The PDK used here is ASAP7 with modified .lib files: the timing, capacitance and power values were changed, while the .lef, .gds and wire RC files are unchanged. All results below are for the modified .lib, and differ from what the original PDK gives.

<file path="src/rtl/sdc_pkg.sv">
// rtl/sdc_pkg.sv - shared constants and FSM encoding for the SD card CMD line receiver and writer.
package sdc_pkg;
  localparam int SHORT_LEN = 48;
  localparam int LONG_LEN  = 136;
  localparam int NCR_MAX   = 64;
  localparam logic [6:0] CRC7_POLY = 7'h09;

  typedef enum logic [1:0] {
    IDLE       = 2'd0,
    WAIT_START = 2'd1,
    RECV       = 2'd2,
    DONE       = 2'd3
  } sdc_state_t;
endpackage

</file>
<file path="src/rtl/sdc_crc7.sv">
// rtl/sdc_crc7.sv - serial CRC7 (x^7+x^3+1), one bit per en, cleared by clr.
module sdc_crc7
  import sdc_pkg::*;
(
  input  logic       clk,
  input  logic       reset,
  input  logic       clr,
  input  logic       en,
  input  logic       din,
  output logic [6:0] crc
);

  always_ff @(posedge clk or negedge reset) begin
    if (!reset) begin
      crc <= 7'd0;
    end else if (clr) begin
      crc <= 7'd0;
    end else if (en) begin
      crc <= {crc[5:0], 1'b0} ^ ({7{din ^ crc[6]}} & CRC7_POLY);
    end
  end

endmodule

</file>
<file path="src/rtl/sdc_response_receiver.sv">
// rtl/sdc_response_receiver.sv - CMD line response deserializer with framing, CRC7 and Ncr timeout checks.
module sdc_response_receiver
  import sdc_pkg::*;
(
  input  logic         clk,
  input  logic         reset,
  input  logic         bit_en,
  input  logic         cmd_in,
  input  logic         start_rx,
  input  logic         long_resp,
  input  logic         crc_chk,
  input  logic         abort,
  output logic         busy,
  output logic [135:0] resp,
  output logic         resp_valid,
  output logic         crc_err,
  output logic         frame_err,
  output logic         timeout
);

  localparam int WW = $clog2(NCR_MAX + 1);

  sdc_state_t    state, state_n;
  logic [WW-1:0] wait_cnt;
  logic [7:0]    bit_cnt;
  logic          long_l;
  logic          chk_l;
  logic [6:0]    crc;
  logic [7:0]    last_idx;
  logic [7:0]    crc_lo;
  logic [7:0]    crc_hi;
  logic          crc_en;
  logic          crc_clr;

  assign last_idx = long_l ? 8'(LONG_LEN - 1) : 8'(SHORT_LEN - 1);
  // Long responses skip the 8 header bits; the last 8 bits (CRC + end) are never fed.
  assign crc_lo   = long_l ? 8'd8 : 8'd1;
  assign crc_hi   = long_l ? 8'(LONG_LEN - 9) : 8'(SHORT_LEN - 9);

  assign crc_clr = (state == IDLE) && start_rx;
  assign crc_en  = bit_en && !abort &&
                   (((state == WAIT_START) && !cmd_in && !long_l) ||
                    ((state == RECV) && (bit_cnt >= crc_lo) && (bit_cnt <= crc_hi)));

  sdc_crc7 u_crc7 (
    .clk   (clk),
    .reset (reset),
    .clr   (crc_clr),
    .en    (crc_en),
    .din   (cmd_in),
    .crc   (crc)
  );

  assign busy       = (state != IDLE);
  assign resp_valid = (state == DONE);

  always_ff @(posedge clk or negedge reset) begin
    if (!reset) state <= IDLE;
    else        state <= state_n;
  end

  always_comb begin
    state_n = state;
    case (state)
      IDLE:       if (start_rx) state_n = WAIT_START;
      WAIT_START: if (bit_en) begin
                    if (!cmd_in)                            state_n = RECV;
                    else if (wait_cnt == WW'(NCR_MAX - 1))  state_n = DONE;
                  end
      RECV:       if (bit_en && (bit_cnt == last_idx)) state_n = DONE;
      DONE:       state_n = IDLE;
      default:    state_n = IDLE;
    endcase
    if (abort && (state != IDLE)) state_n = IDLE;
  end

  always_ff @(posedge clk or negedge reset) begin
    if (!reset) begin
      resp      <= '0;
      crc_err   <= 1'b0;
      frame_err <= 1'b0;
      timeout   <= 1'b0;
      wait_cnt  <= '0;
      bit_cnt   <= '0;
      long_l    <= 1'b0;
      chk_l     <= 1'b0;
    end else begin
      case (state)
        IDLE: if (start_rx) begin
          long_l    <= long_resp;
          chk_l     <= crc_chk;
          resp      <= '0;
          crc_err   <= 1'b0;
          frame_err <= 1'b0;
          timeout   <= 1'b0;
          wait_cnt  <= '0;
          bit_cnt   <= '0;
        end
        WAIT_START: if (bit_en && !abort) begin
          if (!cmd_in) begin
            resp    <= {resp[134:0], 1'b0};
            bit_cnt <= 8'd1;
          end else begin
            wait_cnt <= wait_cnt + 1'b1;
            if (wait_cnt == WW'(NCR_MAX - 1)) timeout <= 1'b1;
          end
        end
        RECV: if (bit_en && !abort) begin
          resp    <= {resp[134:0], cmd_in};
          bit_cnt <= bit_cnt + 8'd1;
          if ((bit_cnt == 8'd1) && cmd_in) frame_err <= 1'b1;
          if (bit_cnt == last_idx) begin
            if (!cmd_in) frame_err <= 1'b1;
            // resp[6:0] holds the received CRC field just before the end bit shifts in
            crc_err <= chk_l && (crc != resp[6:0]);
          end
        end
        default: ;
      endcase
    end
  end

endmodule
</file>
<file path="config.mk">
export PLATFORM = asap7
export DESIGN_NAME = sdc_response_receiver
export DESIGN_NICKNAME = d
export VERILOG_FILES = /design/src/rtl/sdc_pkg.sv /design/src/rtl/sdc_crc7.sv /design/src/rtl/sdc_response_receiver.sv
export SDC_FILE = /design/constraint.sdc
export NUM_CORES = 1
export LEC_CHECK = 0
export BC_NLDM_LIB_FILES = /design/modified/asap7sc7p5t_AO_RVT_FF_nldm_211120.lib /design/modified/asap7sc7p5t_INVBUF_RVT_FF_nldm_220122.lib /design/modified/asap7sc7p5t_OA_RVT_FF_nldm_211120.lib /design/modified/asap7sc7p5t_SIMPLE_RVT_FF_nldm_211120.lib /design/modified/asap7sc7p5t_SEQ_RVT_FF_nldm_220123.lib
export BUFFER_PORTS_ARGS = -buffer_cell BUFx3_ASAP7_75t_R
export CAP_MARGIN = 10
export CORE_ASPECT_RATIO = 2
export CORE_MARGIN = 2.5
export CORE_UTILIZATION = 45
export CORNER = BC
export DETAILED_ROUTE_END_ITERATION = 10
export GPL_ROUTABILITY_DRIVEN = 1
export HOLD_SLACK_MARGIN = 6.0
export PLACE_DENSITY = 0.67
export REMOVE_ABC_BUFFERS = 1
export SLEW_MARGIN = 20
export SYNTH_ARGS = -nofsm -noshare
export SYNTH_HDL_FRONTEND = slang
export SYNTH_HIERARCHICAL = 1
export SYNTH_MINIMUM_KEEP_SIZE = 0
export SYNTH_SLANG_ARGS = --single-unit
</file>
<file path="constraint.sdc">
# times in ps, capacitances in fF
create_clock -name clk -period 270 [get_ports clk]
set_input_delay 27 -clock clk [delete_from_list [all_inputs] [get_ports clk]]
set_output_delay 27 -clock clk [all_outputs]
set_load 2 [all_outputs]
</file>
<file path="asap7_excerpts/config.mk">
# Some lines of asap7/config.mk
# A value set with ?= is a default, which the design's own settings replace.
export DONT_USE_CELLS          = *x1p*_ASAP7* *xp*_ASAP7*
export DONT_USE_CELLS          += SDF* ICG*
export IO_PLACER_H             ?= M4
export IO_PLACER_V             ?= M5
export PLACE_DENSITY ?= 0.60
export MIN_ROUTING_LAYER       ?= M2
export MIN_CLK_ROUTING_LAYER   ?= M4
export MAX_ROUTING_LAYER       ?= M7
</file>
<file path="asap7_excerpts/tech.lef">
# Some lines of asap7/lef/asap7_tech_1x_201209.lef
LAYER M2
  TYPE ROUTING ;
  DIRECTION HORIZONTAL ;
  WIDTH 0.018 ;
  PITCH 0.045 0.036 ;
END M2
LAYER M3
  TYPE ROUTING ;
  DIRECTION VERTICAL ;
  PITCH 0.036 ;
  WIDTH 0.018 ;
END M3
LAYER M4
  TYPE ROUTING ;
  DIRECTION HORIZONTAL ;
  PITCH 0.048 ;
  WIDTH 0.024 ;
END M4
LAYER M5
  TYPE ROUTING ;
  DIRECTION VERTICAL ;
  PITCH 0.048 ;
  WIDTH 0.024 ;
END M5
LAYER M6
  TYPE ROUTING ;
  DIRECTION HORIZONTAL ;
  PITCH 0.064 ;
  WIDTH 0.032 ;
END M6
LAYER M7
  TYPE ROUTING ;
  DIRECTION VERTICAL ;
  PITCH 0.064 ;
  WIDTH 0.032 ;
  TYPE ROUTING ;
  DIRECTION VERTICAL ;
END M7
# Some lines of asap7/lef/asap7sc7p5t_28_R_1x_220121a.lef
SITE asap7sc7p5t
  CLASS CORE ;
  SIZE 0.054 BY 0.270 ;
END asap7sc7p5t
</file>
<file path="asap7_excerpts/setRC.tcl">
# Some lines of asap7/setRC.tcl
# kohm/um and fF/um, for estimates until the routed wires are extracted.
set_layer_rc -layer M2 -resistance 4.62311E-02 -capacitance 1.84542E-01
set_layer_rc -layer M3 -resistance 3.63251E-02 -capacitance 1.53955E-01
set_layer_rc -layer M4 -resistance 2.03083E-02 -capacitance 1.89434E-01
set_layer_rc -layer M5 -resistance 1.93005E-02 -capacitance 1.71593E-01
set_layer_rc -layer M6 -resistance 1.18619E-02 -capacitance 1.76146E-01
set_layer_rc -layer M7 -resistance 1.25311E-02 -capacitance 1.47030E-01
set_wire_rc -signal -resistance 3.23151E-02 -capacitance 1.73323E-01
set_wire_rc -clock -resistance 5.13971E-02 -capacitance 1.44549E-01
</file>
<file path="asap7_excerpts/modified/cells.lib">
/* modified .lib: these are not the original PDK's values */
/* An excerpt, not the whole library; the values are the modified ones that the flow read. It holds,
   for a selection of cell families, the type with the most instances after synthesis (run 1). It
   also covers part of the worst setup path after layout (run 1). Some of that path's arcs have
   their delay table, with only the index points near the path's slews and loads. Where several
   tables fit an arc's edges, the slowest sets its delay; tables that set no delay on this path are
   left out. Further tables are examples, with their first few index points only. Units and nominal
   conditions, the same in each file, are given once. Everything else is left out. */
/* /design/modified/asap7sc7p5t_AO_RVT_FF_nldm_211120.lib (modified) */
library (asap7sc7p5t_AO_RVT_FF_nldm_211120) {
  delay_model : table_lookup;
  capacitive_load_unit (1,ff);
  leakage_power_unit : "1pW";
  time_unit : "1ps";
  voltage_unit : "1V";
  nom_voltage : 0.77;
  lu_table_template (delay_template_7x7_x1) {
    variable_1 : input_net_transition;
    variable_2 : total_output_net_capacitance;
  }
  cell (AO21x1_ASAP7_75t_R) {
    area : 0.08748;
    leakage_power () {
      value : 38.5471;
    }
    pin (Y) {
      direction : output;
      function : "(A1 * A2) + (B)";
      max_capacitance : 46.08;
    }
    pin (A1) {
      direction : input;
      capacitance : 0.477406;
    }
    pin (A2) {
      direction : input;
      capacitance : 0.488313;
    }
    pin (B) {
      direction : input;
      capacitance : 0.488537;
    }
  }
  cell (AOI21x1_ASAP7_75t_R) {
    area : 0.11664;
    pin (Y) {
      direction : output;
      function : "(!A1 * !B) + (!A2 * !B)";
      max_capacitance : 23.04;
      timing () {
        related_pin : "B";
        timing_sense : negative_unate;
        timing_type : combinational;
        when : "(A1 * !A2)";
        cell_fall (delay_template_7x7_x1) {
          index_1 ("10, 20, 40");
          index_2 ("1.44, 2.88, 5.76");
          values ( \
            "7.30985, 9.71127, 14.3734", \
            "9.26415, 12.2995, 17.1729", \
            "11.8418, 15.9034, 22.1874" \
          );
        }
      }
    }
    pin (A1) {
      direction : input;
      capacitance : 0.954638;
    }
    pin (A2) {
      direction : input;
      capacitance : 0.839123;
    }
    pin (B) {
      direction : input;
      capacitance : 0.956047;
    }
  }
}
/* /design/modified/asap7sc7p5t_INVBUF_RVT_FF_nldm_220122.lib (modified) */
library (asap7sc7p5t_INVBUF_RVT_FF_nldm_211120) {
  lu_table_template (delay_template_7x7_x1) {
    variable_1 : input_net_transition;
    variable_2 : total_output_net_capacitance;
  }
  cell (BUFx16f_ASAP7_75t_R) {
    area : 0.32076;
    pin (Y) {
      direction : output;
      function : "A";
      max_capacitance : 737.28;
      timing () {
        related_pin : "A";
        timing_sense : positive_unate;
        timing_type : combinational;
        cell_fall (delay_template_7x7_x1) {
          index_1 ("10, 20");
          index_2 ("46.08, 92.16, 184.32");
          values ( \
            "16.1847, 21.6773, 32.2793", \
            "18.3365, 23.8273, 34.4277" \
          );
        }
      }
    }
    pin (A) {
      direction : input;
      capacitance : 2.51958;
    }
  }
  cell (BUFx2_ASAP7_75t_R) {
    area : 0.0729;
    leakage_power () {
      value : 55.6663;
    }
    pin (Y) {
      direction : output;
      function : "A";
      max_capacitance : 92.16;
    }
    pin (A) {
      direction : input;
      capacitance : 0.559731;
    }
  }
  cell (INVx1_ASAP7_75t_R) {
    area : 0.04374;
    leakage_power () {
      value : 15.3296;
    }
    pin (Y) {
      direction : output;
      function : "!A";
      max_capacitance : 46.08;
      timing () {
        related_pin : "A";
        timing_sense : negative_unate;
        timing_type : combinational;
        cell_rise (delay_template_7x7_x1) {
          index_1 ("20, 40, 80");
          index_2 ("1.44, 2.88");
          values ( \
            "9.70586, 13.5024", \
            "12.9244, 18.0102", \
            "17.4638, 24.2432" \
          );
        }
      }
    }
    pin (A) {
      direction : input;
      capacitance : 0.526461;
    }
  }
}
/* /design/modified/asap7sc7p5t_OA_RVT_FF_nldm_211120.lib (modified) */
library (asap7sc7p5t_OA_RVT_FF_nldm_211120) {
  lu_table_template (delay_template_7x7_x1) {
    variable_1 : input_net_transition;
    variable_2 : total_output_net_capacitance;
  }
  power_lut_template (power_template_7x7_x1) {
    variable_1 : input_transition_time;
    variable_2 : total_output_net_capacitance;
  }
  cell (OAI21x1_ASAP7_75t_R) {
    area : 0.11664;
    leakage_power () {
      value : 39.3771;
    }
    pin (Y) {
      direction : output;
      function : "(!A1 * !A2) + (!B)";
      max_capacitance : 46.08;
      timing () {
        related_pin : "B";
        timing_sense : negative_unate;
        timing_type : combinational;
        when : "(!A1 * A2)";
        cell_rise (delay_template_7x7_x1) {
          index_1 ("5, 10, 20");
          index_2 ("0.72, 1.44");
          values ( \
            "4.60561, 5.65503", \
            "5.88577, 7.21905", \
            "7.65939, 9.47288" \
          );
        }
      }
      internal_power () {
        related_pin : "B";
        when : "(!A1 * A2)";
        rise_power (power_template_7x7_x1) {
          index_1 ("5, 10, 20");
          index_2 ("0.72, 1.44");
          values ( \
            "0.358665, 0.3656", \
            "0.350356, 0.354541", \
            "0.350455, 0.353631" \
          );
        }
      }
    }
    pin (A1) {
      direction : input;
      capacitance : 1.31356;
    }
    pin (A2) {
      direction : input;
      capacitance : 1.14366;
    }
    pin (B) {
      direction : input;
      capacitance : 1.46162;
    }
  }
}
/* /design/modified/asap7sc7p5t_SIMPLE_RVT_FF_nldm_211120.lib (modified) */
library (asap7sc7p5t_SIMPLE_RVT_FF_nldm_250407) {
  lu_table_template (delay_template_7x7) {
    variable_1 : input_net_transition;
    variable_2 : total_output_net_capacitance;
  }
  power_lut_template (power_template_7x7) {
    variable_1 : input_transition_time;
    variable_2 : total_output_net_capacitance;
  }
  cell (AND3x1_ASAP7_75t_R) {
    area : 0.08748;
    cell_leakage_power : 32.886;
    leakage_power () {
      value : 32.886;
    }
    pin (Y) {
      direction : output;
      function : "(A * B * C)";
      max_capacitance : 46.08;
    }
    pin (A) {
      direction : input;
      capacitance : 0.646789;
    }
    pin (B) {
      direction : input;
      capacitance : 0.606323;
    }
    pin (C) {
      direction : input;
      capacitance : 0.638963;
    }
  }
  cell (AND4x1_ASAP7_75t_R) {
    area : 0.10206;
    pin (Y) {
      direction : output;
      function : "(A * B * C * D)";
      max_capacitance : 46.08;
      timing () {
        related_pin : "A";
        timing_sense : positive_unate;
        timing_type : combinational;
        cell_rise (delay_template_7x7) {
          index_1 ("10, 20, 40");
          index_2 ("2.88, 5.76");
          values ( \
            "18.6978, 24.3263", \
            "20.4154, 26.0494", \
            "23.0806, 28.8083" \
          );
        }
      }
    }
    pin (A) {
      direction : input;
      capacitance : 0.651014;
    }
    pin (B) {
      direction : input;
      capacitance : 0.60772;
    }
    pin (C) {
      direction : input;
      capacitance : 0.60599;
    }
    pin (D) {
      direction : input;
      capacitance : 0.623755;
    }
  }
  cell (NAND2x1_ASAP7_75t_R) {
    area : 0.08748;
    cell_leakage_power : 34.3207;
    leakage_power () {
      value : 34.3207;
    }
    pin (Y) {
      direction : output;
      function : "(!A) + (!B)";
      max_capacitance : 46.08;
      timing () {
        related_pin : "A";
        timing_sense : negative_unate;
        timing_type : combinational;
        cell_rise (delay_template_7x7) {
          index_1 ("5, 10");
          index_2 ("0.72, 1.44");
          values ( \
            "6.4366, 8.09848", \
            "7.797, 9.46881" \
          );
        }
      }
    }
    pin (A) {
      direction : input;
      capacitance : 0.884764;
    }
    pin (B) {
      direction : input;
      capacitance : 0.886051;
    }
  }
  cell (NOR2x1_ASAP7_75t_R) {
    area : 0.08748;
    cell_leakage_power : 33.0285;
    leakage_power () {
      value : 33.0285;
    }
    pin (Y) {
      direction : output;
      function : "(!A * !B)";
      max_capacitance : 46.08;
      timing () {
        related_pin : "A";
        timing_sense : negative_unate;
        timing_type : combinational;
        cell_rise (delay_template_7x7) {
          index_1 ("5, 10");
          index_2 ("0.72, 1.44, 2.88");
          values ( \
            "7.89409, 10.0919, 14.3906", \
            "9.31204, 11.58, 15.9002" \
          );
        }
      }
    }
    pin (A) {
      direction : input;
      capacitance : 1.07855;
    }
    pin (B) {
      direction : input;
      capacitance : 1.09315;
    }
  }
  cell (OR3x1_ASAP7_75t_R) {
    area : 0.08748;
    cell_leakage_power : 39.3156;
    leakage_power () {
      value : 39.3156;
    }
    pin (Y) {
      direction : output;
      function : "(A) + (B) + (C)";
      max_capacitance : 46.08;
      timing () {
        related_pin : "B";
        timing_sense : positive_unate;
        timing_type : combinational;
        cell_fall (delay_template_7x7) {
          index_1 ("40, 80, 160, 320");
          index_2 ("1.44, 2.88");
          values ( \
            "23.7607, 27.4142", \
            "28.3993, 32.1305", \
            "35.9549, 39.8337", \
            "48.2008, 52.4906" \
          );
        }
      }
      internal_power () {
        related_pin : "C";
        rise_power (power_template_7x7) {
          index_1 ("5, 10, 20");
          index_2 ("0.72, 1.44, 2.88");
          values ( \
            "0.346977, 0.358332, 0.367651", \
            "0.338339, 0.347368, 0.358063", \
            "0.330237, 0.338311, 0.348262" \
          );
        }
      }
    }
    pin (A) {
      direction : input;
      capacitance : 0.647158;
    }
    pin (B) {
      direction : input;
      capacitance : 0.607055;
    }
    pin (C) {
      direction : input;
      capacitance : 0.639805;
    }
  }
  cell (TIEHIx1_ASAP7_75t_R) {
    area : 0.04374;
    cell_leakage_power : 0.510259;
    leakage_power () {
      value : 0.510259;
    }
    pin (H) {
      direction : output;
      function : "1";
    }
  }
  cell (XNOR2x2_ASAP7_75t_R) {
    area : 0.16038;
    cell_leakage_power : 103.425;
    leakage_power () {
      value : 103.425;
    }
    pin (Y) {
      direction : output;
      function : "(A * B) + (!A * !B)";
      max_capacitance : 92.16;
      timing () {
        related_pin : "A";
        timing_sense : non_unate;
        timing_type : combinational;
        cell_rise (delay_template_7x7) {
          index_1 ("5, 10, 20");
          index_2 ("1.44, 2.88");
          values ( \
            "13.8927, 15.4118", \
            "14.6668, 16.1895", \
            "16.0216, 17.5425" \
          );
        }
      }
    }
    pin (A) {
      direction : input;
      capacitance : 1.04977;
    }
    pin (B) {
      direction : input;
      capacitance : 0.98391;
    }
  }
}
/* /design/modified/asap7sc7p5t_SEQ_RVT_FF_nldm_220123.lib (modified) */
library (asap7sc7p5t_SEQ_RVT_FF_nldm_220123) {
  lu_table_template (delay_template_7x7) {
    variable_1 : input_net_transition;
    variable_2 : total_output_net_capacitance;
  }
  power_lut_template (passive_power_template_7x1) {
    variable_1 : input_transition_time;
  }
  cell (DFFASRHQNx1_ASAP7_75t_R) {
    area : 0.37908;
    leakage_power () {
      value : 80.0818;
    }
    pin (QN) {
      direction : output;
      function : "IQN";
      max_capacitance : 46.08;
      timing () {
        related_pin : "CLK";
        timing_sense : non_unate;
        timing_type : rising_edge;
        cell_fall (delay_template_7x7) {
          index_1 ("5, 10");
          index_2 ("5.76, 11.52");
          values ( \
            "46.8036, 59.6983", \
            "48.0777, 60.9719" \
          );
        }
      }
    }
    pin (CLK) {
      direction : input;
      capacitance : 0.578625;
      internal_power () {
        when : "(!D * !RESETN * !SETN * !QN)";
        rise_power (passive_power_template_7x1) {
          index_1 ("5, 10");
          values ( \
            "0.24084, 0.237355" \
          );
        }
      }
    }
    pin (D) {
      direction : input;
      capacitance : 0.716943;
    }
    pin (RESETN) {
      direction : input;
      capacitance : 0.923345;
    }
    pin (SETN) {
      direction : input;
      capacitance : 1.33913;
    }
    ff (IQN,IQNN) {
      clear : "!SETN";
      clocked_on : "CLK";
      next_state : "!D";
      preset : "!RESETN";
    }
  }
}
</file>
The following results are with the modified .lib, not the original.
=== Word-level counts from Yosys, hierarchy flattened ===
Index checks and enable logic that the tools add are counted.

* Flip-flop bits (word level): 165
* Bits in latches: 0
* Bits in writable memories: 0
* Bits in read-only memories: 0
* Input port bits: 8
* Output and inout bits: 141
* Word-level logic and storage cells: 101
* Memories kept: 0

* $add $sub $neg: 2
* Multipliers: 0
* Div/mod/pow operators: 0
* Order comparisons: 2
* Eq/ne operators: 18
* Shift operators: 0
* Multiplexer cells: 39
* Bitwise gates (word level): 2
* Reductions and logical operators: 28

{| class="wikitable"
|+ Operators by type and width
! kind !! count
|-
| $mux 136 || 4
|-
| $pmux 136 s3 || 1
|-
| $mux 7 || 6
|-
| $mux 8 || 5
|-
| $pmux 8 s3 || 1
|-
| $pmux 7 s2 || 1
|-
| $mux 2 || 6
|-
| $reduce_and 4->1 || 3
|-
| $logic_and 1x1->1 || 11
|-
| $mux 1 || 10
|-
| $ne 2x2->1 const B || 5
|-
| $reduce_and 5->1 || 2
|-
| $add 8x1->8 const B || 1
|-
| $eq 8x1->1 const B || 1
|-
| $eq 8x8->1 || 1
|-
| $ge 8x4->1 || 1
|-
| $le 8x7->1 || 1
|-
| $pmux 2 s4 || 1
|-
| $reduce_bool 2->1 || 4
|-
| $add 7x1->7 const B || 1
|-
| $eq 7x6->1 const B || 1
|-
| $ne 7x7->1 || 1
|-
| $xor 7x4->7 || 1
|-
| $ne 3x2->1 const B || 2
|-
| 14 further kinds || 20
|}

=== Longest topological paths before layout ===
Gate-level depths: netlist (run 1).

* Depth after elaboration: 8
* Gate-level depth with buffers: 9

=== Modules after synthesis ===
The synthesis (run 1) kept the hierarchy.

{| class="wikitable"
|+ By module, submodules not included
! module !! times used !! cells each !! area each (um^2) !! seq. area each (um^2)
|-
| sdc_response_receiver || 1 || 745 || 109.496 || 59.895
|-
| sdc_crc7 || 1 || 37 || 5.351 || 2.654
|}

=== Worst setup path before layout (run 1) ===
Ideal clock, no wire load.

* Kind: register to register
* Start point: register bit_cnt[5]
* End point: register u_crc7.crc[3]
* Setup time: 11.9 ps
* Arrival: 150.5 ps
* Required time: 258.1 ps
* Path slack: 107.6 ps
* Stages on the path, launching flop included: 9
* Path buffers: 1
* Path through: DFFASRHQNx1 > AO21x1 > AO21x1 > AND3x1 > AO32x1 > AND3x1 > AND3x1 > AO221x1 > BUFx3

* Word-level cells in the longest chain between the ends: 6
* Elaborated cells on any way between the ends: 7
* Classes of those cells: 2 x order compare; 5 x reduce/logical

{| class="wikitable"
|+ RTL lines
! item !! line !! RTL
|-
| from (decl) || sdc_response_receiver.sv:25 || <nowiki>logic [7:0] bit_cnt;</nowiki>
|-
| from (signal assigned) || sdc_response_receiver.sv:110 || <nowiki>bit_cnt <= bit_cnt + 8'd1;</nowiki>
|-
| $ge 8x4->1 || sdc_response_receiver.sv:43 || <nowiki>((state == RECV) && (bit_cnt >= crc_lo) && (bit_cnt <= crc_hi)));</nowiki>
|-
| $logic_and 1x1->1 || sdc_response_receiver.sv:43 ||
|-
| $logic_and 1x1->1 * || sdc_response_receiver.sv:43 ||
|-
| $logic_or 1x1->1 * || sdc_response_receiver.sv:42 || <nowiki>(((state == WAIT_START) && !cmd_in && !long_l) ||</nowiki>
|-
| $logic_and 1x1->1 * || sdc_response_receiver.sv:41 || <nowiki>assign crc_en = bit_en && !abort &&</nowiki>
|-
| via crc_en || sdc_response_receiver.sv:32 || <nowiki>logic crc_en;</nowiki>
|-
| $reduce_bool 2->1 (no source line) * || n/a ||
|-
| to (signal assigned) || sdc_crc7.sv:19 || <nowiki>crc <= {crc[5:0], 1'b0} ^ ({7{din ^ crc[6]}} & CRC7_POLY);</nowiki>
|-
| to (decl) || sdc_crc7.sv:10 || <nowiki>output logic [6:0] crc</nowiki>
|}

The timed path passes the listed nets; every way through them passes the cells marked *.
A chain may end at the register's enable or synchronous reset.

=== Final worst setup path (run 1) ===
* Start point: register state[1]
* End point: register resp[6]

* Word-level cells in the longest chain between the ends: 3
* Elaborated cells on any way between the ends: 10
* Classes of those cells: 6 x eq/ne; 1 x mux; 3 x reduce/logical

{| class="wikitable"
|+ RTL lines
! item !! line !! RTL
|-
| from (decl) || sdc_response_receiver.sv:23 || <nowiki>sdc_state_t state, state_n;</nowiki>
|-
| from (signal assigned) || sdc_response_receiver.sv:59 || <nowiki>else state <= state_n;</nowiki>
|-
| $eq 2x2->1, or another cell as far along || sdc_response_receiver.sv:88 || <nowiki>case (state)</nowiki>
|-
| $ne 2x2->1 (no source line) or $reduce_bool 3->1 (tied branches) || n/a ||
|-
| $reduce_and 5->1 (no source line) || n/a ||
|-
| to (signal assigned) || sdc_response_receiver.sv:101 || <nowiki>resp <= {resp[134:0], 1'b0};</nowiki>
|-
| to (signal assigned) || sdc_response_receiver.sv:109 || <nowiki>resp <= {resp[134:0], cmd_in};</nowiki>
|-
| to (decl) || sdc_response_receiver.sv:14 || <nowiki>output logic [135:0] resp,</nowiki>
|}

Parallel ways exist; a longest one is shown, timed or not.

=== Cells and area after synthesis (run 1), for the excerpt's cell types ===
{| class="wikitable"
|+ Cells by type
! cell type !! count !! area of all instances (um^2)
|-
| INVx1 || 166 || 7.261
|-
| DFFASRHQNx1 || 165 || 62.548
|-
| OAI21x1 || 144 || 16.796
|-
| OR3x1 || 143 || 12.510
|-
| BUFx2 || 44 || 3.208
|-
| AO21x1 || 16 || 1.400
|-
| AND3x1 || 12 || 1.050
|-
| NAND2x1 || 11 || 0.962
|-
| XNOR2x2 || 8 || 1.283
|-
| AND4x1 || 6 || 0.612
|-
| NOR2x1 || 4 || 0.350
|-
| AOI21x1 || 3 || 0.350
|-
| TIEHIx1 || 2 || 0.087
|-
| types not in the excerpt (23) || 58 || 6.430
|-
| all cells || 782 || 114.847
|}

=== Cell delays on the worst setup path of the routed design (run 1) ===
Loads are pin plus wire capacitance. Wire resistance can move a delay away from a plain table lookup.

* Kind: register to register
* Clock arrival at the launching flip-flop: 38.3 ps

{| class="wikitable"
|+ Arcs
! cell type !! pins !! transitions !! wire delay to the input (ps) !! slew at the input (ps) !! fanout !! output load (fF) !! arc delay (ps)
|-
| DFFASRHQNx1 || CLK->QN || rise->fall || 0.0 || 8.5 || 12 || 9.21 || 55.0
|-
| INVx1 || A->Y || fall->rise || 0.2 || 49.8 || 3 || 2.64 || 18.5
|-
| AND4x1 || A->Y || rise->rise || 0.1 || 23.2 || 5 || 4.33 || 23.5
|-
| AOI21x1 || B->Y || rise->fall || 0.3 || 22.3 || 1 || 2.57 || 11.9
|-
| BUFx24 || A->Y || fall->fall || 0.2 || 23.0 || 40 || 35.66 || 17.5
|-
| BUFx16f || A->Y || fall->fall || 2.5 || 15.0 || 109 || 84.06 || 15.0
|-
| OR3x1 || B->Y || fall->fall || 36.2 || 113.6 || 1 || 1.70 || 32.2
|-
| OAI21x1 || B->Y || fall->rise || 0.2 || 13.0 || 1 || 0.88 || 6.7
|}

* Arrival: 258.5 ps
* Required time: 294.6 ps
* Path slack: 36.1 ps

The following results are with the modified .lib, not the original.
==> results of run 1 <==
cells in the final DEF, fill, tap and decap left out, types with 2 or more instances in the layout:
| cell | count |
|---|---|
| AO32x1 | 2 |
| INVx3 | 5 |
| NAND2x1 | 11 |
| OR3x1 | 143 |
| AOI21x1 | 3 |
| BUFx6f | 8 |
| AND4x1 | 6 |
| XNOR2x2 | 8 |
| OA21x2 | 3 |
| BUFx16f | 17 |
| AND3x1 | 12 |
| DFFASRHQNx1 | 165 |
| INVx5 | 3 |
| BUFx4 | 3 |
| TIEHIx1 | 165 |
| INVx1 | 166 |
| OR2x2 | 2 |
| NOR2x1 | 4 |
| OR5x1 | 2 |
| BUFx2 | 4 |
| OAI21x1 | 144 |
| INVx2 | 2 |
| BUFx3 | 151 |
| AO21x1 | 15 |
| AND2x2 | 8 |
| OR4x1 | 5 |
| AND5x1 | 3 |
| OA211x2 | 11 |
through the flow:
step | util (%) | power (µW) | setup WS (ps)
after floorplan | - | 979 | -252
after CTS | 58.2 | 2070 | 72.4
final | 58.3 | 2070 | 36.1
after detailed placement | 55.3 | 1270 | 76.2
after global routing | 58.3 | 2150 | 56.3
after global placement | 55.3 | 1270 | 78.9
cells by family after synthesis:
group	after synthesis
AO/OA/AOI/OAI	183
other	2
buffers and inverters	220
XOR/XNOR	10
flip-flops	165
AND/OR/NAND/NOR	202
cell type report:
cell class                      count  area [µm²]  area share [%]
Clock inverter                     10        1.14           0.784
Inverter                          168        7.38            5.08
Tie cell                          165        7.22            4.97
Timing Repair Buffer              165        15.4            10.6
Clock buffer                       21        5.73            3.95
Tap cell                          164        4.78            3.30
Multi-Input combinational cell    395        40.9            28.2
Sequential cell                   165        62.5            43.1
where the power goes:
part	switching, µW	internal (µW)
Sequential	49.1	417
Clock	423	375
Combinational	626	177
sequential cells by signal (all words and copies together), names as in the netlist:
signal      flops
u_crc7/crc      7
long_l          1
crc_err         1
bit_cnt         8
frame_err       1
chk_l           1
timeout         1
resp          136
state           2
wait_cnt        7
per-layer routing:
layer / vias up / wire length, µm
M1: 2960 / -
M2: 4487 / 916
M3: 443 / 1280
M4: 77 / 271
M5: 0 / 71
M6: 0 / 0
M7: - / 0
final timing paths:
check                                 startpoint                 endpoint  slack (ps)  cells after the start
max in group asynchronous                  reset     resp[93]$_DFFE_PN0P_         186                      3
min in group clk                           abort     state[1]$_DFFE_PN0P_          12                      3
min reg2reg                resp[135]$_DFFE_PN0P_    resp[135]$_DFFE_PN0P_          33                      1
min                                        reset  wait_cnt[5]$_DFFE_PN0P_        -0.7                      2
max reg2reg                 state[1]$_DFFE_PN0P_      resp[6]$_DFFE_PN0P_          36                      7
max                         state[1]$_DFFE_PN0P_      resp[6]$_DFFE_PN0P_          36                      7
critical path: cells and delay by family (launching register included):
family | cells | cell delay, ps
AOI/OAI and AO/OA | 2 | 19
buffers and inverters | 3 | 51
DFF | 1 | 55
and+or+nand+nor | 2 | 56
==> impl_metrics.csv, run 1 <==
group,metric,value,unit
sta,tns,0,ps
cells_and_area,antenna_cells,0,
setup_path,cp-end-kind,"flip-flop",
global_routing,use_m3,13.8,%
global_routing,grt_pass1_wl,4.00,mm
floorplan,die_y,27.6,µm
global_routing,gr-total-overflow,0,
sta,rsz0062_at_grt,"no",
hold_path,hold_path.class,"primary input to asynchronous set/reset pin",
route,drc,0,
route,drt_iter0_markers,221,
route,drtAntennaViolNets,0,
yosys,yosys.area_share.simple,15.9,%
yosys,yosysUniqueCellTypes,36,
clock_network,numCtsBuffers,17,
sta,post-route-period-util,86.6,%
yosys,syn_area,115,µm²
cells_and_area,design_area,145,µm²
placed_design,portBuffers,148,
global_routing,grt_util_m4,3.52,%
global_routing,track_usage,6.89,%
yosys,synthFlopType,"DFFASRHQNx1",
setup_path,critical_path.startpoint_type,"flip-flop",
setup_path,slowest_delay,55,ps
clock_network,htreeDepth,4,
placed_design,hpwl,1.79,mm
route,firstDrtPassIters,3,
route,via_per_inst,6.36,
sta,hold_viol,1,
sta,fmax,4280,MHz
clock_network,cts-hold-fix-buffers,4,
route,drt_wl_total,2.54,mm
cells_and_area,drive_gt1_share,21.8,%
placed_design,dp_cells,1217,
global_routing,grt_max_degree,149,
status,status,"finished with violations",
setup_path,worstPathRequired,295,ps
floorplan,dieArea,450,µm²
placed_design,gp_congestion,0.521,
clock_network,post_cts_resized,0,
clock_network,clk_pin_slew_worst_paths,8,ps
yosys,synth_xor_xnor_area_share,1.42,%
cells_and_area,synthToLayoutAreaGrowth,26.3,%
clock_network,cts_tree,"built",
yosys,async_flop_share,100,%
floorplan,die_w,16.3,µm
clock_network,cts_root_buf,"BUFx8",
power_and_ir_drop,power.density,14300,mW/mm²
setup_path,arrival,258,ps
sta,tightest_slew,145,ps
yosys,synth_top_cells_by_count,"166 x INVx1, 165 x DFFASRHQNx1, 144 x OAI21x1, 143 x OR3x1, 44 x BUFx2",
power_and_ir_drop,ir_drop,9250,µV
cells_and_area,fill_cells,1379,
floorplan,row_count,82,
yosys,syn_inst,782,
yosys,ys_seq_area_share,54.5,%
clock_network,clock_sinks,165,
floorplan,core,249,µm²
global_routing,top_usage_layer,"M2",
clock_network,postCtsSetupRepairBufs,0,
floorplan,pin_count,149,
route,wl_per_cell,2.02,µm
placed_design,place_area,138,µm²
sta,timing.hold.ws,-0.665,ps
clock_network,max-clock-path-buffers,2,
sta,fin_crit,234,ps
setup_path,cp_max_fo,109,
global_routing,grtUsagem2,14.8,%
route,vias,7967,
yosys,synth-compound-area-share,18.3,%
yosys,synth_area_leader_cell,"DFFASRHQNx1",
sta,slew_violations,0,
yosys,avgSynthCellArea,0.147,µm²
sta,skew,5.25,ps
job,cap_violations,0,
yosys,synth_comb_area_leader,"compound AO/OA/AOI/OAI gates",
clock_network,clk_latency,40,ps
power_and_ir_drop,p_leak,0.0374,µW
floorplan,start_util,46.2,%
yosys,synth_adder_area_share,0,%
global_routing,grt_pass1_vias,7179,
setup_path,slowest_stage,"DFFASRHQNx1",
status,violations,"hold timing",
cells_and_area,fin_nets,1085,
yosys,ys_ff_latch,165,
yosys,yosysMostFrequentCell,"INVx1",
sta,setup_viol,0,
cells_and_area,stdcell_count,1253,
sta,slew_headroom,54.7,%
setup_path,path_class,"flip-flop to flip-flop",
yosys,synth_top_area_share,54.5,%
yosys,synthTopCellsByArea,"DFFASRHQNx1 54%, OAI21x1 15%, OR3x1 11%, INVx1 6.3%, BUFx2 2.8%",
setup_path,crit_chain,"INVx1 -> AND4x1 -> AOI21x1 -> BUFx24 -> BUFx16f -> OR3x1 -> OAI21x1",
yosys,yosys_warnings,33,
Power figures use the tool's default switching activity.
==> run 2: changes to the inputs <==
--- a/config.mk
+++ b/config.mk
@@ -15,7 +15,7 @@
 export DETAILED_ROUTE_END_ITERATION = 10
 export GPL_ROUTABILITY_DRIVEN = 1
 export HOLD_SLACK_MARGIN = 6.0
-export PLACE_DENSITY = 0.67
+export PLACE_DENSITY = 0.72
 export REMOVE_ABC_BUFFERS = 1
 export SLEW_MARGIN = 20
 export SYNTH_ARGS = -nofsm -noshare
The following results are with the modified .lib, not the original.
==> run 2 against run 1 <==
- the flow now finishes without violations
- cell area increased by 0.26%
- via count increased by 1.9%
- combinational power increased by 0.9%
- register-to-register slack got worse by 3 ps
- global-route usage about the same
- sequential power about the same
- power increased by 1.8%
- sequential share of layout area decreased by 0.11 points
- fmax decreased by 1.2%
- clock power increased by 3.8%
- utilization increased by 0.15 points
==> impl_metrics.csv, run 2 (synthesized netlist as in run 1, its figures left out) <==
group,metric,value,unit
clock_network,cts_root_buf,"BUFx8",
cells_and_area,final_cell_mix,"166 x INVx1, 165 x DFFASRHQNx1, 165 x TIEHIx1",
placed_design,hpwl,1.83,mm
power_and_ir_drop,p_sw_share,53.6,%
sta,rsz0062_at_grt,"no",
route,drtAntennaViolNets,0,
route,via_per_inst,6.44,
sta,hold_viol,0,
setup_path,slowest_stage,"DFFASRHQNx1",
sta,fin_crit,237,ps
sta,setup_viol,0,
power_and_ir_drop,power.density,14500,mW/mm²
global_routing,grt_pass1_vias,7189,
floorplan,start_util,46.2,%
route,drt_iter0_markers,311,
setup_path,worstPathRequired,294,ps
global_routing,grt_max_degree,55,
sta,timing.hold.ws,10.7,ps
global_routing,gr-total-overflow,0,
floorplan,pin_count,149,
floorplan,die_y,27.6,µm
power_and_ir_drop,p_switching,1130,µW
power_and_ir_drop,p_int,977,µW
placed_design,portBuffers,148,
cells_and_area,reg_top3,"resp (136), bit_cnt (8)",
clock_network,clock_sinks,165,
placed_design,gp_congestion,0.530,
sta,slew_violations,0,
cells_and_area,fill_cells,1328,
setup_path,arrival,261,ps
job,cap_violations,0,
power_and_ir_drop,seqPwrFrac,22.2,%
cells_and_area,drive_gt1_share,22.3,%
clock_network,clk_pin_slew_worst_paths,7,ps
clock_network,htreeDepth,4,
setup_path,path_class,"flip-flop to flip-flop",
sta,fmax,4220,MHz
route,vias,8116,
power_and_ir_drop,power.share.clock,39.3,%
cells_and_area,post-route-util,58.5,%
global_routing,grt_pass1_wl,3.99,mm
floorplan,dieArea,450,µm²
sta,slew_headroom,58.6,%
hold_path,hold_path.class,"primary input to asynchronous set/reset pin",
setup_path,slowest_delay,61,ps
setup_path,cp-end-kind,"flip-flop",
power_and_ir_drop,p_comb_share,38.5,%
power_and_ir_drop,p_leak,0.0374,µW
cells_and_area,regMostFlops,"resp",
route,wl_per_cell,2.01,µm
cells_and_area,antenna_cells,0,
floorplan,core,249,µm²
clock_network,clk_latency,41,ps
clock_network,cts-hold-fix-buffers,6,
cells_and_area,final_common_cell,"INVx1",
route,drt_wl_total,2.54,mm
floorplan,die_w,16.3,µm
global_routing,track_usage,6.87,%
route,firstDrtPassIters,3,
sta,tightest_slew,132,ps
status,status,"finished clean",
setup_path,crit_chain,"NOR2x1 -> AO32x1 -> AO21x2 -> BUFx6f -> OAI21x1",
cells_and_area,largest_register_ffs,136,
power_and_ir_drop,ir_drop,10800,µV
floorplan,row_count,82,
clock_network,cts_tree,"built",
clock_network,post_cts_resized,0,
cells_and_area,fin_nets,1091,
clock_network,numCtsBuffers,17,
clock_network,postCtsSetupRepairBufs,0,
setup_path,cp_max_fo,41,
route,drc,0,
clock_network,max-clock-path-buffers,2,
cells_and_area,synthToLayoutAreaGrowth,26.7,%
setup_path,critical_path.startpoint_type,"flip-flop",
sta,skew,4.81,ps
sta,post-route-period-util,87.7,%
-- run 2: cell types whose count changed in the layout (fill, tap and decap cells not counted), sizes merged --
cell  delta
BUF      +5
INV      +2
-- run 2: power by group through the flow --
stage,Combinational (µW),Sequential [µW],Clock [µW]
after floorplan,515,463,0
after global placement,807,471,0
after detailed placement,810,471,0
after CTS,812,466,839
after global routing,848,469,866
final,810,467,828
-- run 2: layout make-up --
cell class | instances | area (µm²) | area share (%)
clock buffers | 20 | 5.64 | 3.88
inverters | 168 | 7.38 | 5.07
multi-input cells | 395 | 40.9 | 28.1
well taps | 164 | 4.78 | 3.29
tie cells | 165 | 7.22 | 4.96
flip-flops and latches | 165 | 62.5 | 43.0
clock inverters | 12 | 1.47 | 1.01
repair buffers | 171 | 15.6 | 10.7
-- run 2: worst max-delay path: cells and delay by family (launching register included) --
kind	cells	cell delay, ps
DFF	1	61
AOI/OAI and AO/OA	3	82
buffers and inverters	1	17
and+or+nand+nor	1	18
-- run 2: final timing paths --
kind / from / end / slack (ps) / depth (start not counted)
max reg2reg: state[0]$_DFFE_PN0P_ / resp[105]$_DFFE_PN0P_ / 33 / 5
min: reset / u_crc7/crc[4]$_DFFE_PN0P_ / 11 / 4
min in group clk: crc_chk / chk_l$_DFFE_PN0P_ / 11 / 4
min reg2reg: resp[135]$_DFFE_PN0P_ / resp[135]$_DFFE_PN0P_ / 33 / 1
max in group asynchronous: reset / resp[47]$_DFFE_PN0P_ / 173 / 5
max: state[0]$_DFFE_PN0P_ / resp[105]$_DFFE_PN0P_ / 33 / 5
-- run 2: per-layer routing --
metal / wire [µm] / global-route usage [%] / vias up / part of all wire [%]
M7: 0 / 0 / - / 0
M6: 0 / 0 / 0 / 0
M4: 300 / 3.60 / 83 / 12
M5: 78 / 1.95 / 0 / 3.1
M1: - / - / 2972 / -
M2: 892 / 14.8 / 4581 / 35
M3: 1260 / 13.4 / 480 / 50
-- run 2: through the flow --
stage | power [µW] | area, µm² | instances | setup TNS, ps | worst slack, ps
after floorplan | 979 | 118 | 893 | -33311 | -252
after global placement | 1280 | 138 | 1221 | 0 | 66.3
after detailed placement | 1280 | 138 | 1221 | 0 | 64.0
after CTS | 2120 | 145 | 1259 | 0 | 61.9
after global routing | 2180 | 145 | 1260 | 0 | 40.3
final | 2100 | 145 | 1260 | 0 | 33.3
==> run 3: changes to the inputs <==
--- a/config.mk
+++ b/config.mk
@@ -17,9 +17,8 @@
 export HOLD_SLACK_MARGIN = 6.0
 export PLACE_DENSITY = 0.72
 export REMOVE_ABC_BUFFERS = 1
+export SKIP_CTS_REPAIR_TIMING = 1
 export SLEW_MARGIN = 20
 export SYNTH_ARGS = -nofsm -noshare
 export SYNTH_HDL_FRONTEND = slang
-export SYNTH_HIERARCHICAL = 1
-export SYNTH_MINIMUM_KEEP_SIZE = 0
 export SYNTH_SLANG_ARGS = --single-unit
The following results are with the modified .lib, not the original.
==> run 3 against run 2 <==
- register-to-register slack better by 17 ps
- clock skew shrank 0.36 ps
- critical endpoint is now resp[134]$_DFFE_PN0P_
- critical path type unchanged
- largest power group unchanged
- highest routed layer unchanged
- via count about the same
==> impl_metrics.csv, run 3 <==
group,metric,value,unit
status,status,"finished clean",
hold_path,hold_path.class,"primary input to asynchronous set/reset pin",
yosys,ys_ff_latch,165,
yosys,synth_top_area_share,53.5,%
setup_path,arrival,243,ps
power_and_ir_drop,p_comb_share,34.5,%
clock_network,htreeDepth,4,
cells_and_area,multiInputGateArea,43.4,µm²
setup_path,crit_chain,"BUFx3 -> NOR2x1 -> AO32x1 -> AO21x2 -> BUFx6f -> OAI21x1",
placed_design,portBuffers,148,
global_routing,grt_pass1_wl,4.04,mm
route,drt_wl_total,2.59,mm
sta,skew,4.45,ps
cells_and_area,fill_cells,1385,
setup_path,critical_path.startpoint_type,"flip-flop",
job,cap_violations,0,
clock_network,clk_pin_slew_worst_paths,7,ps
power_and_ir_drop,power.share.clock,42.0,%
cells_and_area,seq_area,62.5,µm²
setup_path,slowest_stage,"DFFASRHQNx1",
yosys,yosysUniqueCellTypes,29,
yosys,syn_area,117,µm²
floorplan,core,254,µm²
placed_design,hpwl,1.88,mm
yosys,synth_top_cells_by_count,"165 x DFFASRHQNx1, 160 x INVx1, 143 x OAI21x1, 142 x OR3x1, 51 x BUFx2",
route,drc,0,
cells_and_area,antenna_cells,0,
cells_and_area,post-route-util,57.9,%
route,wl_per_cell,2.03,µm
clock_network,clk_latency,40,ps
floorplan,row_count,83,
cells_and_area,synthToLayoutAreaGrowth,25.9,%
sta,slew_violations,0,
yosys,avgSynthCellArea,0.147,µm²
sta,rsz0062_at_grt,"no",
cells_and_area,drive_gt1_share,23.0,%
route,wl_m3,1.31,mm
cells_and_area,stdcell_count,1274,
yosys,yosysMostFrequentCell,"DFFASRHQNx1",
sta,post-route-period-util,81.3,%
floorplan,die_y,27.8,µm
floorplan,start_util,46.0,%
yosys,syn_inst,794,
setup_path,slowest_delay,46,ps
sta,fmax,4550,MHz
sta,hold_viol,0,
global_routing,gr-total-overflow,0,
placed_design,place_area,140,µm²
clock_network,cts_root_buf,"BUFx8",
yosys,synth_area_leader_cell,"DFFASRHQNx1",
clock_network,clock_sinks,165,
floorplan,die_w,16.4,µm
power_and_ir_drop,p_switching,961,µW
floorplan,pin_count,149,
global_routing,grt_pass1_vias,7273,
clock_network,max-clock-path-buffers,2,
setup_path,path_class,"flip-flop to flip-flop",
route,drtAntennaViolNets,0,
route,vias,8111,
sta,tightest_slew,146,ps
cells_and_area,largest_register_ffs,136,
global_routing,track_usage,6.90,%
sta,fin_crit,220,ps
power_and_ir_drop,p_int,917,µW
route,wl_m2,908,µm
route,wl_m4,292,µm
clock_network,numCtsBuffers,17,
setup_path,worstPathRequired,293,ps
yosys,async_flop_share,100,%
yosys,synthFlopType,"DFFASRHQNx1",
sta,setup_viol,0,
yosys,yosys_warnings,1,
yosys,synthTopCellsByArea,"DFFASRHQNx1 53%, OAI21x1 14%, OR3x1 11%, INVx1 6.0%, BUFx2 3.2%",
cells_and_area,design_area,147,µm²
clock_network,cts_tree,"built",
sta,timing.hold.ws,6.09,ps
power_and_ir_drop,power.density,12800,mW/mm²
cells_and_area,regMostFlops,"resp",
floorplan,dieArea,456,µm²
global_routing,grt_max_degree,85,
setup_path,cp_max_fo,50,
route,top_layer_used,"M5",
power_and_ir_drop,p_sw_share,51.2,%
power_and_ir_drop,ir_drop,4900,µV
cells_and_area,reg_top3,"resp (136), bit_cnt (8)",
route,firstDrtPassIters,4,
power_and_ir_drop,p_leak,0.0378,µW
cells_and_area,final_cell_mix,"165 x DFFASRHQNx1, 165 x TIEHIx1, 160 x INVx1",
sta,slew_headroom,54.5,%
setup_path,rrSetupSlack,50,ps
route,drt_iter0_markers,304,
placed_design,gp_congestion,0.534,
route,via_per_inst,6.37,
sta,tns,0,ps
placed_design,dp_cells,1234,
power_and_ir_drop,seqPwrFrac,23.6,%
setup_path,cp-end-kind,"flip-flop",
yosys,ys_seq_area_share,53.5,%
cells_and_area,fin_nets,1104,
## run 3: final timing paths
kind                                       startpoint               endpoint  depth (start not counted)
worst max-delay path             state[0]$_DFFE_PN0P_  resp[134]$_DFFE_PN0P_                          6
worst min-delay path                            reset  resp[115]$_DFFE_PN0P_                          3
worst max register to register   state[0]$_DFFE_PN0P_  resp[134]$_DFFE_PN0P_                          6
worst min register to register  resp[135]$_DFFE_PN0P_  resp[135]$_DFFE_PN0P_                          1
max in group asynchronous                       reset   resp[57]$_DFFE_PN0P_                          4
min in group clk                               bit_en   state[1]$_DFFE_PN0P_                          3
## run 3: worst max-delay path: cells and delay by family (launching register included)
family	cells	cell delay (ps)
compound gates	3	77
flops	1	46
buf+inv	2	39
simple gates	1	10
## run 3: logic make-up after synthesis
logic type                synth area share [%]
other                                   0.0374
xor gates and xnor gates                  1.51
DFF                                       53.5
buffers and inverters                     9.49
and+or+nand+nor                           16.1
AOI/OAI and AO/OA                         19.4
## run 3: stage by stage
step | setup WS [ps] | total power (µW)
6_report | 50.4 | 1880
2_1_floorplan | -293 | 823
4_1_cts | 64.8 | 1890
5_1_grt | 43.1 | 1950
3_5_place_dp | 68.4 | 1100
3_3_place_gp | 69.0 | 1090
## run 3: final cells by class
class                   instances  area share (%)
inverters                     160            4.75
well taps                     166            3.29
clock buffers                  26            4.25
repair buffers                173            10.6
multi-input cells             414            29.4
flip-flops and latches        165            42.5
clock inverters                 5           0.267
tie cells                     165            4.90
## run 3: power groups by stage
stage               Combinational (µW)  Sequential [µW]  Clock [µW]
finish                             648              442         788
global route                       679              444         827
CTS                                649              442         799
detailed placement                 648              447           0
global placement                   648              446           0
floorplan                          376              447           0
## run 3: per-layer routing
metal | track usage [%] | vias up
M2 | 14.7 | 4560
M1 | - | 3018
M6 | 0 | 0
M5 | 2.06 | 0
M7 | 0 | -
M4 | 3.15 | 75
M3 | 13.8 | 458
